--- src/rtl/mem_arb_pkg.sv ---
// mem_arb_pkg
// Shared encodings for the unified memory arbiter:
//   phase_e  - sequencer phase (LOAD / RUN / HALT), also driven on arb_state
//   owner_e  - which requester issued the read now in flight in the memory
//   clog2    - width helper, used to size the starvation counter
package mem_arb_pkg;

    typedef enum logic [1:0] {
        LOAD = 2'b00,
        RUN  = 2'b01,
        HALT = 2'b10
    } phase_e;

    typedef enum logic [1:0] {
        OWN_NONE = 2'b00,
        OWN_IF   = 2'b01,
        OWN_DM   = 2'b10
    } owner_e;

    // Bits needed to hold the values 0 .. value-1; never returns less than 1.
    function automatic int clog2(input int value);
        int width;
        width = 1;
        for (int i = 1; i < 31; i++) begin
            if ((32'sd1 <<< i) < value) begin
                width = i + 1;
            end else begin
                width = width;
            end
        end
        return width;
    endfunction

endpackage

--- src/rtl/mem_port_arbiter_if.sv ---
// mem_port_arbiter_if
// Bundles the requester handshakes and the memory port of the arbiter.
//   ld_*   : boot loader write request / grant
//   if_*   : instruction fetch read request / grant / read return
//   dm_*   : data stage read-or-write request / grant / read return
//   mem_*  : single synchronous memory port (rdata valid one cycle after a read)
// Modports:
//   slave  - the arbiter (takes requests, drives grants and the memory port)
//   master - the environment (requesters plus the memory array)
interface mem_port_arbiter_if #(
    parameter int AW = 10,
    parameter int DW = 32
);
    logic          ld_req;
    logic [AW-1:0] ld_addr;
    logic [DW-1:0] ld_wdata;
    logic          ld_gnt;

    logic          if_req;
    logic [AW-1:0] if_addr;
    logic          if_gnt;
    logic          if_rvalid;
    logic [DW-1:0] if_rdata;

    logic          dm_req;
    logic          dm_we;
    logic [AW-1:0] dm_addr;
    logic [DW-1:0] dm_wdata;
    logic          dm_gnt;
    logic          dm_rvalid;
    logic [DW-1:0] dm_rdata;

    logic          mem_en;
    logic          mem_we;
    logic [AW-1:0] mem_addr;
    logic [DW-1:0] mem_wdata;
    logic [DW-1:0] mem_rdata;

    modport slave (
        input  ld_req, ld_addr, ld_wdata,
        input  if_req, if_addr,
        input  dm_req, dm_we, dm_addr, dm_wdata,
        input  mem_rdata,
        output ld_gnt,
        output if_gnt, if_rvalid, if_rdata,
        output dm_gnt, dm_rvalid, dm_rdata,
        output mem_en, mem_we, mem_addr, mem_wdata
    );

    modport master (
        output ld_req, ld_addr, ld_wdata,
        output if_req, if_addr,
        output dm_req, dm_we, dm_addr, dm_wdata,
        output mem_rdata,
        input  ld_gnt,
        input  if_gnt, if_rvalid, if_rdata,
        input  dm_gnt, dm_rvalid, dm_rdata,
        input  mem_en, mem_we, mem_addr, mem_wdata
    );

endinterface

--- src/rtl/mem_arb_starve_ctr.sv ---
// mem_arb_starve_ctr
// Saturating count of consecutive cycles in which a pending fetch was denied.
//   clk1   in  clock
//   rst_n  in  synchronous active-low reset
//   inc    in  fetch denied this cycle
//   clr    in  clear (fetch granted, fetch idle, or not in RUN); wins over inc
//   at_max out count has reached STARVE_MAX, fetch must win next
module mem_arb_starve_ctr
    import mem_arb_pkg::*;
#(
    parameter int STARVE_MAX = 4
) (
    input  logic clk1,
    input  logic rst_n,
    input  logic inc,
    input  logic clr,
    output logic at_max
);

    localparam int CW = clog2(STARVE_MAX + 1);
    localparam logic [CW-1:0] MAX_V = CW'(STARVE_MAX);

    logic [CW-1:0] cnt_r;

    // Count denied fetch cycles, holding at MAX_V until cleared.
    always_ff @(posedge clk1) begin
        if (!rst_n) begin
            cnt_r <= {CW{1'b0}};
        end else if (clr) begin
            cnt_r <= {CW{1'b0}};
        end else if (inc && (cnt_r != MAX_V)) begin
            cnt_r <= cnt_r + {{(CW-1){1'b0}}, 1'b1};
        end else begin
            cnt_r <= cnt_r;
        end
    end

    assign at_max = (cnt_r == MAX_V);

endmodule

--- src/rtl/mem_port_arbiter.sv ---
// mem_port_arbiter
// Shares one synchronous single-port memory between the boot loader, the
// instruction fetch stage and the data stage, and sequences the core through
// LOAD -> RUN -> HALT.
//   clk1       in  clock (rising edge)
//   rst_n      in  synchronous active-low reset
//   load_mode  in  level, 1 = loader phase requested (dominates halt_i)
//   halt_i     in  pulse when HLT retires
//   bus        slave side of mem_port_arbiter_if (requests, grants, memory port)
//   halted     out high while in HALT
//   arb_state  out current phase encoding
// Grants and the memory port are combinational from requests and registered
// phase. Read data returns one cycle after the grant, steered by an owner tag.
module mem_port_arbiter
    import mem_arb_pkg::*;
#(
    parameter int AW         = 10,
    parameter int DW         = 32,
    parameter int STARVE_MAX = 4
) (
    input  logic                     clk1,
    input  logic                     rst_n,
    input  logic                     load_mode,
    input  logic                     halt_i,
    mem_port_arbiter_if.slave        bus,
    output logic                     halted,
    output logic [1:0]               arb_state
);

    phase_e        state_r;
    phase_e        state_nxt_s;
    owner_e        owner_r;
    owner_e        owner_nxt_s;
    logic [DW-1:0] if_hold_r;
    logic [DW-1:0] dm_hold_r;

    logic          ld_gnt_s;
    logic          if_gnt_s;
    logic          dm_gnt_s;
    logic          at_max_s;
    logic          starve_inc_s;
    logic          starve_clr_s;
    logic          if_ret_s;
    logic          dm_ret_s;
    logic [DW-1:0] if_rdata_s;
    logic [DW-1:0] dm_rdata_s;

    logic          mem_en_s;
    logic          mem_we_s;
    logic [AW-1:0] mem_addr_s;
    logic [DW-1:0] mem_wdata_s;

    // Phase register.
    always_ff @(posedge clk1) begin
        if (!rst_n) begin
            state_r <= LOAD;
        end else begin
            state_r <= state_nxt_s;
        end
    end

    // Next phase; load_mode beats a simultaneous halt.
    always_comb begin
        state_nxt_s = state_r;
        case (state_r)
            LOAD: begin
                if (load_mode) state_nxt_s = LOAD;
                else           state_nxt_s = RUN;
            end
            RUN: begin
                if (load_mode)   state_nxt_s = LOAD;
                else if (halt_i) state_nxt_s = HALT;
                else             state_nxt_s = RUN;
            end
            HALT: begin
                if (load_mode) state_nxt_s = LOAD;
                else           state_nxt_s = HALT;
            end
            default: state_nxt_s = LOAD;
        endcase
    end

    // Grant selection; gated by rst_n so nothing reaches memory while the
    // phase register is still being reset.
    always_comb begin
        ld_gnt_s = 1'b0;
        if_gnt_s = 1'b0;
        dm_gnt_s = 1'b0;
        if (rst_n) begin
            case (state_r)
                LOAD: ld_gnt_s = bus.ld_req;
                RUN: begin
                    // Data normally wins; a starved fetch takes one cycle.
                    if (bus.if_req && (at_max_s || !bus.dm_req)) begin
                        if_gnt_s = 1'b1;
                    end else begin
                        dm_gnt_s = bus.dm_req;
                    end
                end
                HALT:    dm_gnt_s = bus.dm_req;
                default: ld_gnt_s = 1'b0;
            endcase
        end else begin
            ld_gnt_s = 1'b0;
        end
    end

    assign starve_inc_s = (state_r == RUN) && bus.if_req && !if_gnt_s;
    assign starve_clr_s = !starve_inc_s;

    mem_arb_starve_ctr #(
        .STARVE_MAX (STARVE_MAX)
    ) u_starve (
        .clk1   (clk1),
        .rst_n  (rst_n),
        .inc    (starve_inc_s),
        .clr    (starve_clr_s),
        .at_max (at_max_s)
    );

    // Memory port steering from the single active grant.
    always_comb begin
        mem_en_s    = 1'b0;
        mem_we_s    = 1'b0;
        mem_addr_s  = {AW{1'b0}};
        mem_wdata_s = {DW{1'b0}};
        if (ld_gnt_s) begin
            mem_en_s    = 1'b1;
            mem_we_s    = 1'b1;
            mem_addr_s  = bus.ld_addr;
            mem_wdata_s = bus.ld_wdata;
        end else if (if_gnt_s) begin
            mem_en_s    = 1'b1;
            mem_addr_s  = bus.if_addr;
        end else if (dm_gnt_s) begin
            mem_en_s    = 1'b1;
            mem_we_s    = bus.dm_we;
            mem_addr_s  = bus.dm_addr;
            mem_wdata_s = bus.dm_wdata;
        end else begin
            mem_en_s    = 1'b0;
        end
    end

    // Owner of the read now in flight; writes leave no owner.
    always_comb begin
        owner_nxt_s = OWN_NONE;
        if (if_gnt_s) begin
            owner_nxt_s = OWN_IF;
        end else if (dm_gnt_s && !bus.dm_we) begin
            owner_nxt_s = OWN_DM;
        end else begin
            owner_nxt_s = OWN_NONE;
        end
    end

    // A reset cycle suppresses the return of a read that was in flight.
    assign if_ret_s   = rst_n && (owner_r == OWN_IF);
    assign dm_ret_s   = rst_n && (owner_r == OWN_DM);
    assign if_rdata_s = if_ret_s ? bus.mem_rdata : if_hold_r;
    assign dm_rdata_s = dm_ret_s ? bus.mem_rdata : dm_hold_r;

    // Owner tag and held read data (non-owner rdata keeps its last value).
    always_ff @(posedge clk1) begin
        if (!rst_n) begin
            owner_r   <= OWN_NONE;
            if_hold_r <= {DW{1'b0}};
            dm_hold_r <= {DW{1'b0}};
        end else begin
            owner_r   <= owner_nxt_s;
            if_hold_r <= if_rdata_s;
            dm_hold_r <= dm_rdata_s;
        end
    end

    assign bus.ld_gnt    = ld_gnt_s;
    assign bus.if_gnt    = if_gnt_s;
    assign bus.dm_gnt    = dm_gnt_s;
    assign bus.if_rvalid = if_ret_s;
    assign bus.dm_rvalid = dm_ret_s;
    assign bus.if_rdata  = if_rdata_s;
    assign bus.dm_rdata  = dm_rdata_s;
    assign bus.mem_en    = mem_en_s;
    assign bus.mem_we    = mem_we_s;
    assign bus.mem_addr  = mem_addr_s;
    assign bus.mem_wdata = mem_wdata_s;

    assign halted    = (state_r == HALT);
    assign arb_state = state_r;

endmodule

--- src/flat_wrapper.sv ---
// flat-port wrapper written by rule: the top's interface ports become plain ports
module mem_port_arbiter_flat import mem_arb_pkg::*;
#(
    parameter int AW         = 10,
    parameter int DW         = 32,
    parameter int STARVE_MAX = 4
)
  (clk1, rst_n, load_mode, halt_i, halted, arb_state, bus_ld_req, bus_ld_addr, bus_ld_wdata, bus_if_req, bus_if_addr, bus_dm_req, bus_dm_we, bus_dm_addr, bus_dm_wdata, bus_mem_rdata, bus_ld_gnt, bus_if_gnt, bus_if_rvalid, bus_if_rdata, bus_dm_gnt, bus_dm_rvalid, bus_dm_rdata, bus_mem_en, bus_mem_we, bus_mem_addr, bus_mem_wdata);
  mem_port_arbiter_if #(.AW(AW), .DW(DW)) bus_i ();
  input  logic clk1;
  input  logic rst_n;
  input  logic load_mode;
  input  logic halt_i;
  output logic halted;
  output logic [1:0] arb_state;
  input wire logic [$bits(bus_i.ld_req)-1:0] bus_ld_req;
  input wire logic [$bits(bus_i.ld_addr)-1:0] bus_ld_addr;
  input wire logic [$bits(bus_i.ld_wdata)-1:0] bus_ld_wdata;
  input wire logic [$bits(bus_i.if_req)-1:0] bus_if_req;
  input wire logic [$bits(bus_i.if_addr)-1:0] bus_if_addr;
  input wire logic [$bits(bus_i.dm_req)-1:0] bus_dm_req;
  input wire logic [$bits(bus_i.dm_we)-1:0] bus_dm_we;
  input wire logic [$bits(bus_i.dm_addr)-1:0] bus_dm_addr;
  input wire logic [$bits(bus_i.dm_wdata)-1:0] bus_dm_wdata;
  input wire logic [$bits(bus_i.mem_rdata)-1:0] bus_mem_rdata;
  output wire logic [$bits(bus_i.ld_gnt)-1:0] bus_ld_gnt;
  output wire logic [$bits(bus_i.if_gnt)-1:0] bus_if_gnt;
  output wire logic [$bits(bus_i.if_rvalid)-1:0] bus_if_rvalid;
  output wire logic [$bits(bus_i.if_rdata)-1:0] bus_if_rdata;
  output wire logic [$bits(bus_i.dm_gnt)-1:0] bus_dm_gnt;
  output wire logic [$bits(bus_i.dm_rvalid)-1:0] bus_dm_rvalid;
  output wire logic [$bits(bus_i.dm_rdata)-1:0] bus_dm_rdata;
  output wire logic [$bits(bus_i.mem_en)-1:0] bus_mem_en;
  output wire logic [$bits(bus_i.mem_we)-1:0] bus_mem_we;
  output wire logic [$bits(bus_i.mem_addr)-1:0] bus_mem_addr;
  output wire logic [$bits(bus_i.mem_wdata)-1:0] bus_mem_wdata;
  assign bus_i.ld_req = bus_ld_req;
  assign bus_i.ld_addr = bus_ld_addr;
  assign bus_i.ld_wdata = bus_ld_wdata;
  assign bus_i.if_req = bus_if_req;
  assign bus_i.if_addr = bus_if_addr;
  assign bus_i.dm_req = bus_dm_req;
  assign bus_i.dm_we = bus_dm_we;
  assign bus_i.dm_addr = bus_dm_addr;
  assign bus_i.dm_wdata = bus_dm_wdata;
  assign bus_i.mem_rdata = bus_mem_rdata;
  assign bus_ld_gnt = bus_i.ld_gnt;
  assign bus_if_gnt = bus_i.if_gnt;
  assign bus_if_rvalid = bus_i.if_rvalid;
  assign bus_if_rdata = bus_i.if_rdata;
  assign bus_dm_gnt = bus_i.dm_gnt;
  assign bus_dm_rvalid = bus_i.dm_rvalid;
  assign bus_dm_rdata = bus_i.dm_rdata;
  assign bus_mem_en = bus_i.mem_en;
  assign bus_mem_we = bus_i.mem_we;
  assign bus_mem_addr = bus_i.mem_addr;
  assign bus_mem_wdata = bus_i.mem_wdata;
  mem_port_arbiter #(.AW(AW), .DW(DW), .STARVE_MAX(STARVE_MAX)) u_core (.clk1(clk1), .rst_n(rst_n), .load_mode(load_mode), .halt_i(halt_i), .bus(bus_i), .halted(halted), .arb_state(arb_state));
endmodule
--- config.mk ---
export PLATFORM = ihp-sg13g2
export DESIGN_NAME = mem_port_arbiter_flat
export DESIGN_NICKNAME = d
export VERILOG_FILES = /design/src/rtl/mem_arb_pkg.sv /design/src/rtl/mem_port_arbiter_if.sv /design/src/rtl/mem_arb_starve_ctr.sv /design/src/rtl/mem_port_arbiter.sv /design/src/flat_wrapper.sv
export SDC_FILE = /design/constraint.sdc
export NUM_CORES = 1
export LEC_CHECK = 0
export BUFFER_PORTS_ARGS = -buffer_cell sg13g2_buf_2
export CAP_MARGIN = 20
export CORE_MARGIN = 35
export CORE_UTILIZATION = 35
export CTS_BUF_LIST = sg13g2_buf_16
export DETAILED_ROUTE_END_ITERATION = 7
export HOLD_SLACK_MARGIN = 0.08
export PLACE_DENSITY = 0.67
export SYNTH_ARGS = -nofsm -noshare
export SYNTH_HDL_FRONTEND = slang
export SYNTH_SLANG_ARGS = --single-unit
export TNS_END_PERCENT = 5
--- constraint.sdc ---
create_clock -name clk1 -period 1.93 [get_ports clk1]
set_input_delay 0.193 -clock clk1 [delete_from_list [all_inputs] [get_ports clk1]]
set_output_delay 0.193 -clock clk1 [all_outputs]
set_load 0.01 [all_outputs]
==> flow_metrics.env <==
export IMPL_status="finished, violations left"
export IMPL_crit_chain="nand2b_2, a21oi_1, nand2_1, buf_2, buf_2, o21ai_1, buf_2"
export IMPL_crit_fanout=8
export IMPL_synth_cell_area_sq_um=7540
export IMPL_die_h_um=217
export IMPL_rows=38
export IMPL_dieArea_sq_um=47000
export IMPL_crit_path_start_kind="flop"
export IMPL_grt_pass1_vias=4063
export IMPL_grt_overflow=0
export IMPL_skew_ns=0.0101
export IMPL_multi_input_area_sq_um=3100
export IMPL_slowest_stage="nand2_1"
export IMPL_p_per_area_nw_per_um2=384
export IMPL_violations="fanout limit"
export IMPL_metal4_length_um=213
export IMPL_rsz0062_at_grt="false"
export IMPL_grt_pass1_wl_mm=33.6
export IMPL_fin_util=0.511
export IMPL_critical_path_arrival_ns=1.56
export IMPL_yosysUniqueCellTypes=28
export IMPL_crit_top_cell="buf_2"
export IMPL_ir_drop_mv=7.28
export IMPL_drt_iter0_markers=153
export IMPL_yosys_top_cells_count="dfrbpq_1, and2_1, mux2_1"
export IMPL_period_minus_slack_ns=1.76
export IMPL_yosys_area_top_type="dfrbpq_1"
export IMPL_critPathKind="flop to output port"
export IMPL_place_congestion=0.640
export IMPL_required_ns=1.74
export IMPL_finalMaxSlewViolations=0
export IMPL_ctsResizeCount=0
export IMPL_setup_tns_ns=0
export IMPL_power_total_mw=4.13
export IMPL_synthFlopType="dfrbpq_1"
export IMPL_synth_area_top_cells="dfrbpq_1, mux2_1, and2_1"
export IMPL_vias=3712
export IMPL_numClockSinks=71
export IMPL_via_per_inst=4.88
export IMPL_ys_seq_area_frac=0.461
export IMPL_critPathMaxStageDelay_ns=0.30
export IMPL_leakagePower_nw=725
export IMPL_cp_end_kind="output port"
export IMPL_clockBufferDepth=2
export IMPL_wl_metal3_mm=12.0
export IMPL_fin_area_sq_um=10700
export IMPL_cts_buffers=17
export IMPL_pre_cts_slack_ns=0.281
export IMPL_drv_fanout=1
export IMPL_drive_gt1_frac=0.408
export IMPL_die_x_um=217
export IMPL_hp_class="primary input to flop"
export IMPL_path_clk_slew_ns=0.02
export IMPL_root_buffer="buf_16"
export IMPL_synth_most_common_cell="dfrbpq_1"
export IMPL_post_dp_cell_area_sq_um=9920
export IMPL_grt_usage=0.0663
export IMPL_synth_top_area_frac=0.461
export IMPL_synth_cells=405
export IMPL_cap_violations=0
export IMPL_wire_per_inst_um=31.4
export IMPL_n_antenna_cell=0
export IMPL_dp_hpwl_mm=21.0
export IMPL_syn_to_final_growth_pct=42.4
export IMPL_worst_pin_slew_ns=0.488
export IMPL_slew_headroom=0.805
export IMPL_drc=0
export IMPL_core_area_sq_um=21000
export IMPL_wirelength_mm=23.9
export IMPL_portBuffers=249
export IMPL_postCtsSetupBuffers=0
export IMPL_hold_viol=0
export IMPL_first_pass_iters=4
export IMPL_period_share=0.910
export IMPL_clock_latency_ns=0.22
export IMPL_num_nets_final=887
export IMPL_max_freq_mhz=569
export IMPL_grt_antenna_before_repair=0
export IMPL_wl_metal2_mm=11.7
export IMPL_register_area_sq_um=3480
export IMPL_synth_seq_cells=71
export IMPL_worst_slack_ns=0.173
export IMPL_n_tap_cell=0
export IMPL_ctsHoldBuffers=0
export IMPL_grt_max_degree=17
export IMPL_yosys_warnings=1
export IMPL_setup_viol=0
export IMPL_ant_nets=0
export IMPL_fillers=1191
export IMPL_cts_tree="done"
export IMPL_syn_area_per_cell_sq_um=18.6
export IMPL_start_util=0.359
export IMPL_io_pins=250
export IMPL_htreeDepth=4
-- worst max-delay path, delay by kind of cell, from the launching register on --
family                 cells  cell delay, ns
buffers and inverters      3            0.47
AND/OR/NAND/NOR            2            0.46
AO/OA/AOI/OAI              2            0.20
flip-flops                 1            0.22
-- flip-flops by register name, summed over array words and instances (netlist names) --
signal	cells
u_core.arb_state	2
u_core.dm_hold_r	32
u_core.if_hold_r	32
u_core.owner_r	2
u_core.u_starve.cnt_r	3
-- metrics by stage --
step / std cells / hold WS [ns]
3_5_place_dp: 734 / 0.334
3_3_place_gp: 734 / 0.334
5_1_grt: 760 / 0.122
2_1_floorplan: 475 / 0.249
6_report: 760 / 0.118
4_1_cts: 760 / 0.108
-- cell families (layout without fill, tap and decap cells) --
kind of cell / Yosys count / after routing / synth area share
and+or+nand+nor: 141 / 141 / 0.176
DFF: 71 / 71 / 0.461
buffers and inverters: 68 / 353 / 0.128
muxes: 65 / 65 / 0.156
AOI/OAI and AO/OA: 58 / 58 / 0.0758
other: 1 / 71 / 0.000962
xor gates and xnor gates: 1 / 1 / 0.00192
-- final timing paths --
kind,cells after the start,slack [ns],from,endpoint
worst max-delay path,7,0.17,u_core.arb_state[0]$_SDFF_PN0_,bus_mem_wdata[17]
worst min-delay path,2,0.12,bus_dm_we,u_core.owner_r[1]$_SDFF_PP0_
worst max register to register,4,0.70,u_core.owner_r[0]$_SDFF_PN0_,u_core.dm_hold_r[29]$_SDFF_PN0_
worst min register to register,1,0.37,u_core.arb_state[0]$_SDFF_PN0_,u_core.arb_state[0]$_SDFF_PN0_
-- cell type report --
cell class | count | share of cell area
sequential | 71 | 0.324
multi-input combinational | 265 | 0.288
timing repair buffer | 290 | 0.244
clock buffer | 17 | 0.0718
tie | 71 | 0.0480
inverter | 37 | 0.0199
clock inverter | 9 | 0.00456
-- layer usage --
layer   part of all wire  GRT usage  up-vias
Metal4            0.0089          0        0
Metal2              0.49      0.146     1663
Metal3              0.50      0.121       40
Metal5                 0          0        -
Metal1                 -          -     2009
-- cell usage in the layout (no fill, tap or decap), drive strengths merged --
cell | synthesis | routed
a21o | 11 | 11
a21oi | 5 | 5
and2 | 66 | 66
buf | 31 | 307
dfrbpq | 71 | 71
inv | 37 | 46
mux2 | 65 | 65
nand2 | 36 | 36
nand2b | 4 | 4
nand3 | 21 | 21
nand3b | 3 | 3
nand4 | 1 | 1
nor2 | 6 | 6
nor2b | 3 | 3
o21ai | 42 | 42
or3 | 1 | 1
tiehi | 1 | 71
xnor2 | 1 | 1
-- report_power, final --
group | switching [mW] | internal (mW)
registers | 0.00360 | 2.01
clock network | 0.512 | 1.28
logic | 0.167 | 0.155
No activity file was read; power rests on OpenSTA's default activity.
